### src/rtl/led_pattern_sequencer.sv
// led_pattern_sequencer: debounced push-button steps through four LED blink
// patterns (OFF, SLOW, FAST, HEARTBEAT).
// The pattern is timed by a prescaled tick and a per-mode phase counter.
// led and mode are registered outputs.
module led_pattern_sequencer #(
    parameter int TICK_DIV  = 2700000,
    parameter int DB_CYCLES = 270000
) (
    input  logic       clk,
    input  logic       rst,
    input  logic       btn,
    output logic       led,
    output logic [1:0] mode
);

    localparam int TICK_W = $clog2(TICK_DIV);
    localparam int DB_W   = $clog2(DB_CYCLES);

    localparam logic [TICK_W-1:0] TICK_LAST = TICK_W'(TICK_DIV - 1);
    localparam logic [DB_W-1:0]   DB_LAST   = DB_W'(DB_CYCLES - 1);

    typedef enum logic [1:0] {
        MODE_OFF   = 2'd0,
        MODE_SLOW  = 2'd1,
        MODE_FAST  = 2'd2,
        MODE_HEART = 2'd3
    } mode_t;

    // Last phase index before wrapping back to 0 for each mode.
    function automatic logic [4:0] period_last(input mode_t m);
        case (m)
            MODE_OFF:   period_last = 5'd0;
            MODE_SLOW:  period_last = 5'd19;
            MODE_FAST:  period_last = 5'd3;
            MODE_HEART: period_last = 5'd9;
            default:    period_last = 5'd0;
        endcase
    endfunction

    // LED level for a given mode and phase.
    function automatic logic pattern_on(input mode_t m, input logic [4:0] ph);
        case (m)
            MODE_OFF:   pattern_on = 1'b0;
            MODE_SLOW:  pattern_on = (ph < 5'd10);
            MODE_FAST:  pattern_on = (ph < 5'd2);
            MODE_HEART: pattern_on = (ph == 5'd0) || (ph == 5'd2);
            default:    pattern_on = 1'b0;
        endcase
    endfunction

    // Mode order on each accepted press; wraps from HEARTBEAT back to OFF.
    function automatic mode_t next_mode(input mode_t m);
        case (m)
            MODE_OFF:   next_mode = MODE_SLOW;
            MODE_SLOW:  next_mode = MODE_FAST;
            MODE_FAST:  next_mode = MODE_HEART;
            MODE_HEART: next_mode = MODE_OFF;
            default:    next_mode = MODE_OFF;
        endcase
    endfunction

    logic              sync1_r;
    logic              btn_s;
    logic              db_state_r;
    logic [DB_W-1:0]   db_cnt_r;
    logic [TICK_W-1:0] tick_cnt_r;
    logic [4:0]        phase_r;
    mode_t             mode_r;
    logic              led_r;

    logic              db_state_s;
    logic [DB_W-1:0]   db_cnt_s;
    logic [TICK_W-1:0] tick_cnt_s;
    logic [4:0]        phase_s;
    mode_t             mode_s;
    logic              led_s;
    logic              press_s;
    logic              tick_s;

    // Two-flop synchronizer for the asynchronous button level.
    always_ff @(posedge clk or posedge rst) begin
        if (rst) begin
            sync1_r <= 1'b0;
            btn_s   <= 1'b0;
        end else begin
            sync1_r <= btn;
            btn_s   <= sync1_r;
        end
    end

    // Debounce, press detection, prescaler, phase and LED next-state logic.
    always_comb begin
        db_state_s = db_state_r;
        db_cnt_s   = db_cnt_r;
        tick_cnt_s = tick_cnt_r;
        phase_s    = phase_r;
        mode_s     = mode_r;
        press_s    = 1'b0;
        tick_s     = (tick_cnt_r == TICK_LAST);
        led_s      = pattern_on(mode_r, phase_r);

        // A level is accepted only after DB_CYCLES consecutive differing samples.
        if (btn_s == db_state_r) begin
            db_cnt_s = {DB_W{1'b0}};
        end else if (db_cnt_r == DB_LAST) begin
            db_state_s = btn_s;
            db_cnt_s   = {DB_W{1'b0}};
            press_s    = btn_s;
        end else begin
            db_cnt_s = db_cnt_r + DB_W'(1'b1);
        end

        // A press restarts the pattern and takes priority over a coincident tick.
        if (press_s) begin
            mode_s     = next_mode(mode_r);
            tick_cnt_s = {TICK_W{1'b0}};
            phase_s    = 5'd0;
        end else if (tick_s) begin
            tick_cnt_s = {TICK_W{1'b0}};
            if (phase_r >= period_last(mode_r)) begin
                phase_s = 5'd0;
            end else begin
                phase_s = phase_r + 5'd1;
            end
        end else begin
            tick_cnt_s = tick_cnt_r + TICK_W'(1'b1);
        end
    end

    // State register for debounce, mode, pattern timing and the LED output.
    always_ff @(posedge clk or posedge rst) begin
        if (rst) begin
            db_state_r <= 1'b0;
            db_cnt_r   <= {DB_W{1'b0}};
            tick_cnt_r <= {TICK_W{1'b0}};
            phase_r    <= 5'd0;
            mode_r     <= MODE_OFF;
            led_r      <= 1'b0;
        end else begin
            db_state_r <= db_state_s;
            db_cnt_r   <= db_cnt_s;
            tick_cnt_r <= tick_cnt_s;
            phase_r    <= phase_s;
            mode_r     <= mode_s;
            led_r      <= led_s;
        end
    end

    assign led  = led_r;
    assign mode = mode_r;

endmodule

### config.mk
export PLATFORM = ihp-sg13g2
export DESIGN_NAME = led_pattern_sequencer
export DESIGN_NICKNAME = d
export VERILOG_FILES = /design/src/rtl/led_pattern_sequencer.sv
export SDC_FILE = /design/constraint.sdc
export NUM_CORES = 1
export LEC_CHECK = 0
export ABC_AREA = 1
export BUFFER_PORTS_ARGS = -buffer_cell sg13g2_buf_2
export CORE_AREA = 18 18 154 157
export DETAILED_ROUTE_END_ITERATION = 6
export DIE_AREA = 0 0 172 175
export HOLD_SLACK_MARGIN = 0.08
export PLACE_DENSITY = 0.45
export SYNTH_ARGS = -nofsm -noshare
export SYNTH_HDL_FRONTEND = slang
export SYNTH_SLANG_ARGS = --single-unit
### constraint.sdc
create_clock -name clk -period 4.2 [get_ports clk]
set_input_delay 0.63 -clock clk [delete_from_list [all_inputs] [get_ports clk]]
set_output_delay 0.63 -clock clk [all_outputs]
set_load 0.005 [all_outputs]
After elaboration in Yosys (flattened, before gate mapping)
Cells that the tools add are included.
- register bits: 52
- input port bits: 3
- word-level logic and storage cells: 41
- add/sub/neg operators: 3
- magnitude comparators: 3
- equal/unequal tests: 7
- muxes and demuxes: 14
- bitwise logic cells: 1
- reductions and logical operators: 5
- operators by type and width (cell ; number):
    2-to-1 mux 22 bit ; 2
    2-to-1 mux 19 bit ; 2
    2-to-1 mux 5 bit ; 5
    adder 22 x 1 -> 22 bit (second input constant) ; 1
    == test 22 bit (second input constant) ; 1
    case mux 5 bit (4 select lines) ; 1
    adder 19 x 1 -> 19 bit (second input constant) ; 1
    == test 19 bit (second input constant) ; 1
    case mux 2 bit (4 select lines) ; 1
    adder 5 x 1 -> 5 bit (second input constant) ; 1
    == test 5 x 2 -> 1 bit (second input constant) ; 1
    greater-or-equal comparator 5 bit ; 1
    zero test 5 bit ; 1
    < comparator 5 x 2 -> 1 bit (second input constant) ; 1
    < comparator 5 x 4 -> 1 bit (second input constant) ; 1
    == test 2 bit (second input constant) ; 2
    case mux 1 bit (4 select lines) ; 1
    == test 2 x 1 -> 1 bit (second input constant) ; 1
    zero test 2 bit ; 1
    2-to-1 mux 1 bit ; 2
    AND reduction 2 bit ; 1
    nonzero test 2 bit ; 1
    == test 1 bit ; 1
    logical OR 1 bit ; 1
    NOT 1 bit ; 1

Logic depth before layout (Yosys ltp)
Gate-level depths: netlist of run 1.
- depth in word-level cells: 8
- depth in mapped cells: 14

Worst setup path before layout of run 1
No wires, ideal clock.
- path type: flip-flop to flip-flop
- start: register tick_cnt_r[0]
- end: register tick_cnt_r[21]
- library setup time: 119 ps
- arrival: 1485 ps
- path slack: 2596 ps
- cell stages (with the launch flop): 12
- buffers on the path: 0
- period minus slack after synthesis: 1604 ps
- cells stage by stage: dfrbpq_1 nand2_2 nor3_2 nand4_1 nor3_2 nand4_1 nor3_2 nand3_1 nor3_2 nand2_2 nand2_2 nor2b_2
- longest elaborated chain between the ends: 3
- elaborated cells between the ends (all ways): 4
- those cells by class: add/sub: 1; eq/ne: 1; mux: 2
- RTL lines (what ; line ; RTL):
    start: declaration ; 66 ; logic [TICK_W-1:0] tick_cnt_r;
    start signal: assignment ; 135 ; tick_cnt_r <= {TICK_W{1'b0}};
    start signal: assignment ; 142 ; tick_cnt_r <= tick_cnt_s;
    adder 22 x 1 -> 22 bit / == test 22 bit (equally long branches) ; 126, 99 ;
    2-to-1 mux 22 bit (*) ; 118 ; end else if (tick_s) begin
    2-to-1 mux 22 bit (*) ; 114 ; if (press_s) begin
    named net tick_cnt_s[21] ; 73 ; logic [TICK_W-1:0] tick_cnt_s;
The timed path passes the listed nets; every way through them passes the cells marked *.
A chain may end at the register's enable or synchronous reset.

Final worst setup path of run 1
Same ends and word-level chain as after synthesis.

==> results.md, run 1 <==
- Vias: 1889
- Post-CTS Resized: 0
- Slowest-stage cell, CP: nand4_1
- Fmax: 0.543 GHz
- Crit Path Class: reg2reg
- Vias per cell: 5.92
- Initial drt markers: 63
- CTS tree: built
- Setup TNS Final: 0 ns
- # rows: 36
- Hold Crit Class: reg2reg
- Worst r2r dst: tick_cnt_r[21]
- Routed WL per cell: 20.6 um
- Reg-to-reg startpoint: tick_cnt_r[0]
- CTS H-tree lvls: 3
- WL final: 6580 um
- First-pass GRT wire length: 11400 um
- Area occupied by multi-input gates: 1670 um2
- Die Area: 30100 um2
- Gp weighted congestion: 0.451
- Die span in x: 172 um
- Crit path to: tick_cnt_r[21]
- All-Layer GR Usage: 0.0328
- Flops & latches, synth: 52
- Worst slew pin tran: 0.244 ns
- Clock Sinks: between 50 and 60
- Multiplexer area fraction after synthesis: 0
- Syn Nets: 295
- Synthesized area: 4520 um2
- Num CTS Buffers: 9
- Fraction of layout cells with a size suffix above 1: 0.0784
- CTS Buffer Depth: 2
- Main synth FF type: dfrbpq_1
- Main combinational cell family by area after synthesis: simple AND/OR/NAND/NOR gates
- Initial Util: 0.245
- CP peak stage delay: 0.25 ns
- ANT cells: 0
- Setup violators final: 0
- Final ANT Viol Nets: 0
- Drt pass-1 iters: 4
- RSZ-0062 raised after global routing: false
- Worst-Skew Late Latency: 0.24 ns
- CP startpoint: tick_cnt_r[0]
- Startpoint Class: flop
- Gate Count Post-Synth: about 290
- Slew Viols, Final: 0
- Sequential Area: roughly 2500 um2
- Root Buffer: buf_4
- Status: finished, final reports clean
- Worst-path maximum fanout: 4
- CP Capture Type: flop
- DP Area: ~4600 um2
- Number of max-fanout violations in the final report: 0
- Sequential area share after synthesis: 0.563
- Synth unique cells: 23
- Leak: 859 nW
- Crit path DAT: 1.96 ns
- Crit path top cell by count: nor3_2
- CP Cell Sequence: nand2_2 -> nor3_2 -> nand4_1 -> nor3_2 -> nand4_1 -> nor3_2 -> nand3_1 -> nor3_2 -> nand2_2 -> nand2_2 -> nor2b_2
- Fill count: 1282
- Tapcells: 0
- Fin nets: 320
- Reg2Reg Setup Slack: 2.36 ns
- Area growth syn-to-layout: 5.82%
- Post-DP HPWL: 4860 um
- Grt ovf: 0
- Core footprint: 18400 um2
- DRC Markers: 0
- Post-CTS Hold Fix Bufs: 0
- CP Depth: 11
- Simple-gate share of the synthesized area: 0.306
- Req. time, crit path: 4.32 ns
- Vert. Die Dim: 175 um
- Max-cap violations: 0
- Power Density: about 180 nW/um2
- R2R depth: 11
- CTS clk-pin slew, worst paths: 0.05 ns
- Port Buf Inserts: 5
- Worst vdd ir: 1120 uV
- IO Pins: 6
- Final Util: 0.260
- Fin. Hold Viols: 0
- Crit path max-delay family: simple AND/OR/NAND/NOR gates
- Avg Inst Size Synth: approximately 15 um2
- Xor/xnor share of the synthesized area: 0.0161
- Final Instance Area: 4780 um2
- Slew margin rel.: 0.903
- Tcrit/Tclk final: 0.438
- Largest net degree at the start of global routing: 9
- WP buf/inv: 0
- Initial antenna violation count: 0
- Fin crit period: 1.84 ns
- Worst clock skew: 0.00453 ns
- Number of global-route vias before repair: 2012
- Post-synthesis compound-gate area fraction: 0.0473
- Post-CTS setup buffers: 0
- Synthesis warning total: 1
metal layers:
metal / vias to the layer above / wire length [um] / GRT usage
Metal5: - / 0 / 0
Metal4: 0 / 32 / 0
Metal3: 10 / 3100 / 0.0548
Metal2: 839 / 3450 / 0.0784
Metal1: 1040 / - / -
cell families after synthesis:
logic type                Yosys count
buffers and inverters              55
AOI/OAI and AO/OA                  23
and+or+nand+nor                   157
DFF                                52
xor gates and xnor gates            5
worst reg2reg max path: stages (launching register included):
cell and delay, ns:
dfrbpq_1 0.21, nand2_2 0.08, nor3_2 0.12, nand4_1 0.25, nor3_2 0.17, nand4_1 0.21
nor3_2 0.16, nand3_1 0.17, nor3_2 0.16, nand2_2 0.08, nand2_2 0.04, nor2b_2 0.09
flip-flops by register name (all words and copies together), names as in the netlist:
| signal | flops |
|---|---|
| tick_cnt_r | 22 |
| btn_s | 1 |
| db_state_r | 1 |
| phase_r | 5 |
| led | 1 |
| mode | 2 |
| sync1_r | 1 |
| db_cnt_r | 19 |
per-stage QoR:
stage / setup slack [ns] / power (mW) / instances / hold slack [ns]
floorplan: 2.45 / 0.684 / 292 / 0.184
global placement: 2.41 / 0.688 / 306 / 0.185
detailed placement: 2.35 / 0.688 / 306 / 0.187
CTS: 2.33 / 0.880 / 319 / 0.202
global route: 2.03 / 0.899 / 319 / 0.209
finish: 2.36 / 0.872 / 319 / 0.200
worst min-delay path by stage:
stage                 start     to  depth (start not counted)
floorplan           sync1_r  btn_s                          0
global placement    sync1_r  btn_s                          0
detailed placement  sync1_r  btn_s                          0
CTS                 sync1_r  btn_s                          0
global route        sync1_r  btn_s                          0
finish              sync1_r  btn_s                          0
Yosys cell counts (all sizes together), types with 2 or more instances:
cell     n  area share
nand3    7       0.014
xnor2    4       0.013
and2     5       0.010
a21oi    8       0.016
inv     53       0.064
nor3    40       0.091
nand3b   2      0.0056
dfrbpq  52        0.56
nand2   24       0.041
nor2b    5       0.011
nor4     5       0.012
nand4   11       0.026
nor2    56       0.090
buf      2      0.0032
o21ai   13       0.026
layout make-up:
type	count	area share
Multi-Input combinational cell	185	0.349
Sequential cell	52	0.532
Timing Repair Buffer	16	0.0262
Inverter	53	0.0603
Clock buffer	9	0.0273
Clock inverter	4	0.00455
cells in the final DEF (no fill, tap or decap), types with 7 or more instances in the layout:
cell type  instances
o21ai_1           13
a21oi_1            8
buf_1             11
buf_4              9
nor3_1            33
nand2_1           21
nor3_2             7
nand4_1           11
nor2_1            56
nand3_1            7
dfrbpq_1          52
inv_1             57
power by group:
group / total (mW) / switching (mW) / internal (mW)
Combinational: 0.0124 / 0.00944 / 0.00296
Clock: 0.194 / 0.111 / 0.0820
Sequential: 0.666 / 0.000826 / 0.665
No activity file was read; power rests on OpenSTA's default activity.
==> inputs of run 2 (changes only) <==
--- a/config.mk
+++ b/config.mk
@@ -5,11 +5,11 @@
 export SDC_FILE = /design/constraint.sdc
 export NUM_CORES = 1
 export LEC_CHECK = 0
-export ABC_AREA = 1
+export ABC_AREA = 0
 export BUFFER_PORTS_ARGS = -buffer_cell sg13g2_buf_2
-export CORE_AREA = 18 18 154 157
+export CORE_AREA = 18 18 159 162
 export DETAILED_ROUTE_END_ITERATION = 6
-export DIE_AREA = 0 0 172 175
+export DIE_AREA = 0 0 177 180
 export HOLD_SLACK_MARGIN = 0.08
 export PLACE_DENSITY = 0.45
 export SYNTH_ARGS = -nofsm -noshare
==> constraint.sdc (replaced) <==
create_clock -name clk -period 1.75 [get_ports clk]
set_input_delay 0.2625 -clock clk [delete_from_list [all_inputs] [get_ports clk]]
set_output_delay 0.2625 -clock clk [all_outputs]
set_load 0.005 [all_outputs]
==> results.md, run 2 <==
- Slew Viols, Final: 0 (unchanged)
- Core footprint: 19700 um2 (+6.8%)
- Gate Count Post-Synth: 276 (-5.5%)
- Post-CTS Hold Fix Bufs: 0 (unchanged)
- Most frequent cells in the layout: dfrbpq_1 (52), nor2_1 (39), xor2_1 (27)
- Slew margin rel.: 0.855 (-0.0471)
- Fin crit period: 1.42 ns (-0.417 ns)
- DP Area: 5000 um2 (+7.9%)
- DRC Markers: 0 (unchanged)
- Multiplexer area fraction after synthesis: 0.00371 (+0.00371)
- Post-synthesis compound-gate area fraction: 0.0370 (-0.0103)
- Root Buffer: buf_8
- Vert. Die Dim: 180 um (+2.9%)
- Post-DP HPWL: 5240 um (+8.0%)
- Post-CTS setup buffers: 0 (unchanged)
- Metal4 Usage GRT: 0 (unchanged)
- Simple-gate share of the synthesized area: 0.282 (-0.0239)
- Number of max-fanout violations in the final report: 0 (unchanged)
- Gp weighted congestion: 0.450 (-0.24%)
- Metal2 Track Usage GR: 0.0755 (-0.00287)
- Setup violators final: 0 (unchanged)
- Vias: 1887 (-0.11%)
- Main combinational cell family by area after synthesis: simple AND/OR/NAND/NOR gates
- Syn Nets: 279 (-5.4%)
- Crit path DAT: 1.48 ns (-0.48 ns)
- # rows: 37 (+2.8%)
- ANT cells: 0 (unchanged)
- Synthesized area: 4900 um2 (+8.3%)
- Clock Sinks: 52 (unchanged)
- Sequential Area: 2550 um2 (unchanged)
- Startpoint Class: flop
- Top post-synthesis cells by area: dfrbpq_1 (52%), xor2_1 (8.0%), nor2_1 (5.8%)
- Biggest regs: tick_cnt_r x22, db_cnt_r x19, phase_r x5
- Most frequent cells after synthesis: dfrbpq_1 (52), nor2_1 (39), xor2_1 (27)
- Area growth syn-to-layout: 6.82%
- Worst vdd ir: 3280 uV (+190%)
- Fill count: 1367 (+6.6%)
- Routed WL per cell: 23.1 um (+12%)
- Largest net degree at the start of global routing: 9 (unchanged)
- WL final: 7060 um (+7.3%)
- Most common cell after layout, fill and taps aside: dfrbpq_1
- Vias per cell: 6.19 (+4.5%)
- Area occupied by multi-input gates: 2190 um2 (+31%)
- Synth unique cells: 32 (+39%)
- Worst-path maximum fanout: 7 (+3)
- All-Layer GR Usage: 0.0320 (-0.000809)
- Req. time, crit path: 1.81 ns (-2.51 ns)
- First-pass GRT wire length: 12000 um (+4.7%)
- Global route hottest layer: Metal2
- Initial Util: 0.249 (+0.00349)
- Num CTS Buffers: 9 (unchanged)
- Max-cap violations: 0 (unchanged)
- Fin nets: 306 (-4.4%)
- CTS H-tree lvls: 3 (unchanged)
- CTS tree: built
- Largest reg by FF count: tick_cnt_r
- CTS clk-pin slew, worst paths: 0.03 ns (-0.02 ns)
- Hold Crit Class: in2reg
- Number of global-route vias before repair: 2023 (+0.55%)
- Most frequent cell after synthesis: dfrbpq_1
- Worst-Skew Late Latency: 0.18 ns (-0.06 ns)
- Tapcells: 0 (unchanged)
- Die span in x: 177 um (+2.9%)
- Metal3 GRT Util: 0.0543 (-0.000479)
- Xor/xnor share of the synthesized area: 0.124 (+0.108)
- RSZ-0062 raised after global routing: false
- Synth area leader: dfrbpq_1
- Hold_ws: 0.177 ns (-0.0230 ns)
- Drt pass-1 iters: 4 (unchanged)
- CTS Buffer Depth: 2 (unchanged)
- Initial drt markers: 44 (-30%)
- Fin. Hold Viols: 0 (unchanged)
- Initial antenna violation count: 0 (unchanged)
- Setup TNS Final: 0 ns (unchanged)
- Main synth FF type: dfrbpq_1
- Crit Path Class: reg2reg
- Power Density: 444 nW/um2 (+140%)
- Post-CTS Resized: 0 (unchanged)
- IO Pins: 6 (unchanged)
- Final ANT Viol Nets: 0 (unchanged)
- Sequential area share after synthesis: 0.520 (-0.0432)
- Tcrit/Tclk final: 0.813 (+0.375)
- CP Capture Type: flop
- Die Area: 31900 um2 (+5.8%)
- Worst clock skew: 0.00739 ns (+0.00286 ns)
- Largest register FFs: 22 (unchanged)
- Leak: 913 nW (+6.3%)
- Flops & latches, synth: 52 (unchanged)
- Top-area cell type share of the netlist area: 0.520 (-0.0432)
- Final Instance Area: 5230 um2 (+9.3%)
- Worst slew pin tran: 0.362 ns (+0.118 ns)
- Synthesis warning total: 1 (unchanged)
- Fmax: 0.703 GHz (+29%)
- Port Buf Inserts: 5 (unchanged)
- Status: finished, final reports clean
- Fraction of layout cells with a size suffix above 1: 0.118 (+0.0397)
- Avg Inst Size Synth: 17.7 um2 (+15%)
- Grt ovf: 0 (unchanged)
run 2: cell count changes after synthesis, sizes merged, moves of 4 or more:
cell / change
a21o: +4
buf: +9
inv: -45
nand2b: +6
nand3: +9
nand4: +8
nor2: -7
nor2b: -4
nor3: -35
o21ai: -11
xnor2: +11
xor2: +26
run 2: cell families after synthesis:
family,Yosys count
AOI/OAI and AO/OA,17
xor gates and xnor gates,42
muxes,1
and+or+nand+nor,145
buffers and inverters,19
DFF,52
run 2: critical path: stages, from the launching register on:
cell	delay, ns
dfrbpq_1	0.25
nand4_1	0.27
nor4_2	0.37
nand4_1	0.20
xor2_1	0.14
nor2_2	0.06
run 2: final timing paths:
| check | startpoint | slack [ns] | cells after the start | to |
|---|---|---|---|---|
| setup / recovery | tick_cnt_r[5] | 0.33 | 5 | tick_cnt_r[19] |
| hold / removal | btn | 0.18 | 1 | sync1_r |
| setup reg to reg | tick_cnt_r[5] | 0.33 | 5 | tick_cnt_r[19] |
| hold reg to reg | sync1_r | 0.20 | 0 | btn_s |
| max in group asynchronous | rst | 0.90 | 4 | tick_cnt_r[0] |
| min in group asynchronous | rst | 0.44 | 2 | db_cnt_r[13] |
run 2: area by class of cell:
cell class	count	share of cell area
repair buffers	27	0.0409
inverters	8	0.00832
flip-flops and latches	52	0.487
clock inverters	4	0.00416
clock buffers	9	0.0406
multi-input cells	205	0.419
run 2: report_power, final:
group / internal (mW) / switching, mW / total (mW)
clock: 0.386 / 0.296 / 0.683
sequential: 1.61 / 0.00511 / 1.61
combinational: 0.00897 / 0.0228 / 0.0318
total: 2.00 / 0.324 / 2.32
run 2: stage by stage:
step           utilization  total power, mW  instances  setup slack [ns]
2_1_floorplan            -             1.65        276             0.369
3_3_place_gp         0.254             1.66        292             0.295
3_5_place_dp         0.254             1.66        292             0.304
4_1_cts              0.266             2.35        305             0.285
5_1_grt              0.266             2.39        305             0.201
6_report             0.266             2.32        305             0.327
run 2: per-layer routing:
layer   routed length (um)  vias to the layer above
Metal2                3860                      838
Metal3                3170                       10
Metal4                  33                        0
Metal5                   0                        -
Metal1                   -                     1039
==> inputs of run 3 (changes only) <==
--- a/config.mk
+++ b/config.mk
@@ -11,7 +11,7 @@
 export DETAILED_ROUTE_END_ITERATION = 6
 export DIE_AREA = 0 0 177 180
 export HOLD_SLACK_MARGIN = 0.08
-export PLACE_DENSITY = 0.45
+export PLACE_DENSITY = 0.46
 export SYNTH_ARGS = -nofsm -noshare
 export SYNTH_HDL_FRONTEND = slang
 export SYNTH_SLANG_ARGS = --single-unit
==> constraint.sdc (replaced) <==
create_clock -name clk -period 1.2 [get_ports clk]
set_input_delay 0.18 -clock clk [delete_from_list [all_inputs] [get_ports clk]]
set_output_delay 0.18 -clock clk [all_outputs]
set_load 0.005 [all_outputs]
==> results.md, run 3 (synthesized netlist as in run 2, its figures left out) <==
- Setup violators final: 0 (unchanged)
- Leak: 890 nW (-2.6%)
- Drt pass-1 iters: 4 (unchanged)
- Req. time, crit path: 1.26 ns (-0.55 ns)
- Port Buf Inserts: 5 (unchanged)
- Core footprint: 19700 um2 (unchanged)
- DRC Markers: 0 (unchanged)
- Most frequent cells in the layout: buf_1 (57), dfrbpq_1 (49), nor2_1 (38)
- Reg power frac: 0.694 (about the same)
- Slew Viols, Final: 0 (unchanged)
- Root Buffer: buf_8
- Largest reg by FF count: tick_cnt_r
- Most common cell after layout, fill and taps aside: buf_1
- Crit Path Class: reg2reg
- All-Layer GR Usage: 0.0324 (+0.000398)
- First-pass GRT wire length: 12200 um (+1.9%)
- Clk pwr share: 0.288 (-0.006)
- Number of global-route vias before repair: 2197 (+8.6%)
- Place WS: -0.0153 ns (-0.319 ns)
- Startpoint Class: flop
- Initial drt markers: 69 (+57%)
- WL final: 7210 um (+2.1%)
- RSZ-0062 raised after global routing: true
- Crit path DAT: 1.25 ns (-0.23 ns)
- Tapcells: 0 (unchanged)
- Internal power: 2.93 mW (+46%)
- Worst slew pin tran: 0.242 ns (-0.120 ns)
- Initial Util: 0.249 (unchanged)
- CTS tree: built
- Max-cap violations: 0 (unchanged)
- Largest net degree at the start of global routing: 9 (unchanged)
- CTS clk-pin slew, worst paths: 0.03 ns (about the same)
- Fill count: 1326 (-3.0%)
- Worst vdd ir: 4880 uV (+49%)
- Die Area: 31900 um2 (unchanged)
- Fin crit period: 1.19 ns (-0.229 ns)
- Fin nets: 360 (+18%)
- Vias per cell: 5.76 (-6.9%)
- Worst-path maximum fanout: 3 (-4)
- Grt ovf: 0 (unchanged)
- Slew margin rel.: 0.903 (+0.0479)
- Worst clock skew: 0.00206 ns (-0.00534 ns)
- Tcrit/Tclk final: 0.995 (+0.182)
- Wl on Metal2: 4030 um (+4.6%)
- Metal4 routed WL: 13 um (-61%)
- Initial antenna violation count: 0 (unchanged)
- Status: finished, final reports clean
- Switch Pwr: 454 uW (+40%)
- Fraction of layout cells with a size suffix above 1: 0.150 (+0.0324)
- Gp weighted congestion: 0.450 (about the same)
- ANT cells: 0 (unchanged)
- Clock Sinks: 52 (unchanged)
- Fmax: 0.838 GHz (+19%)
- Design Power: 3.38 mW (+46%)
- CTS H-tree lvls: 3 (unchanged)
- # rows: 37 (unchanged)
- Setup WS post-layout: 0.00608 ns (-0.321 ns)
- Sw frac: 0.134 (-0.00516)
- Post-DP HPWL: 5400 um (+2.9%)
- Comb pwr share: 0.018 (+0.004)
- Vias: 2067 (+9.5%)
- Fin. Hold Viols: 0 (unchanged)
- Vert. Die Dim: 180 um (unchanged)
- Final ANT Viol Nets: 0 (unchanged)
- Number of max-fanout violations in the final report: 0 (unchanged)
- Largest register FFs: 22 (unchanged)
- Final Util: 0.292 (+0.0257)
- Worst-Skew Late Latency: 0.17 ns (about the same)
- IO Pins: 6 (unchanged)
- CP Capture Type: flop
- Hold Crit Class: reg2reg
- Num CTS Buffers: 9 (unchanged)
- Routed WL per cell: 20.1 um (-13%)
- Metal3 Wirelength: 3160 um (-0.25%)
- CTS Buffer Depth: 2 (unchanged)
- Area growth syn-to-layout: 17.2%
- Biggest regs: tick_cnt_r x22, db_cnt_r x19, phase_r x5
- Power Density: 590 nW/um2 (+33%)
- Die span in x: 177 um (unchanged)
[run 3: changes by cell type in the layout (fill, tap and decap cells not counted), sizes merged]
| cell | before | now |
|---|---|---|
| dlygate4sd3 | 0 | 1 |
| buf | 36 | 89 |
[run 3: metal layers]
| layer | share of wire | vias to the layer above | global-route usage |
|---|---|---|---|
| Metal1 | - | 1148 | - |
| Metal2 | 0.56 | 915 | 0.0788 |
| Metal3 | 0.44 | 4 | 0.0531 |
| Metal4 | 0.0018 | 0 | 0 |
| Metal5 | 0 | - | 0 |
[run 3: cell type report]
cell class	instances	area [um2]	share of cell area
inverters	8	45.4	0.00791
repair buffers	81	709	0.124
flip-flops and latches	52	2550	0.445
clock inverters	4	21.8	0.00380
multi-input cells	205	2200	0.383
clock buffers	9	212	0.0370
[run 3: worst paths after layout]
check                               from             end  slack (ns)  depth (start not counted)
max in group asynchronous            rst         mode[0]        0.62                          4
min                              sync1_r           btn_s        0.20                          0
min in group asynchronous            rst  tick_cnt_r[10]        0.27                          2
min reg2reg                      sync1_r           btn_s        0.20                          0
max reg2reg                tick_cnt_r[7]  tick_cnt_r[13]       0.006                          7
max                        tick_cnt_r[7]  tick_cnt_r[13]       0.006                          7
[run 3: timing repair]
action	CTS	global route
hold buffers	1	0
endpoints found under the hold margin	1	0
endpoints found under the setup margin	9	30
pin swaps	16	19
setup buffers	4	5
gates resized for setup	2	7
[run 3: critical path, cell delays in order (launching register included)]
cell and delay, ns:
dfrbpq_2 0.19, nand4_1 0.15, buf_1 0.12, nor4_2 0.19
buf_2 0.14, nand3_1 0.10, xor2_1 0.12, nor2_2 0.06
[run 3: metrics by stage]
stage	TNS (ns)	hold WS (ns)	area, um2	cells
6_report	0	0.195	5740	359
3_3_place_gp	0	0.188	5410	337
5_1_grt	-1.59	0.197	5740	359
4_1_cts	-0.0129	0.198	5690	355
3_5_place_dp	-0.0526	0.186	5410	337
2_1_floorplan	0	0.184	4900	276
[run 3: power by group through the flow]
stage | sequential [mW] | combinational, mW | clock [mW]
floorplan | 2.37 | 0.0289 | 0
global placement | 2.37 | 0.0614 | 0
detailed placement | 2.37 | 0.0623 | 0
CTS | 2.34 | 0.0647 | 1.01
global route | 2.34 | 0.0704 | 1.08
finish | 2.35 | 0.0618 | 0.974
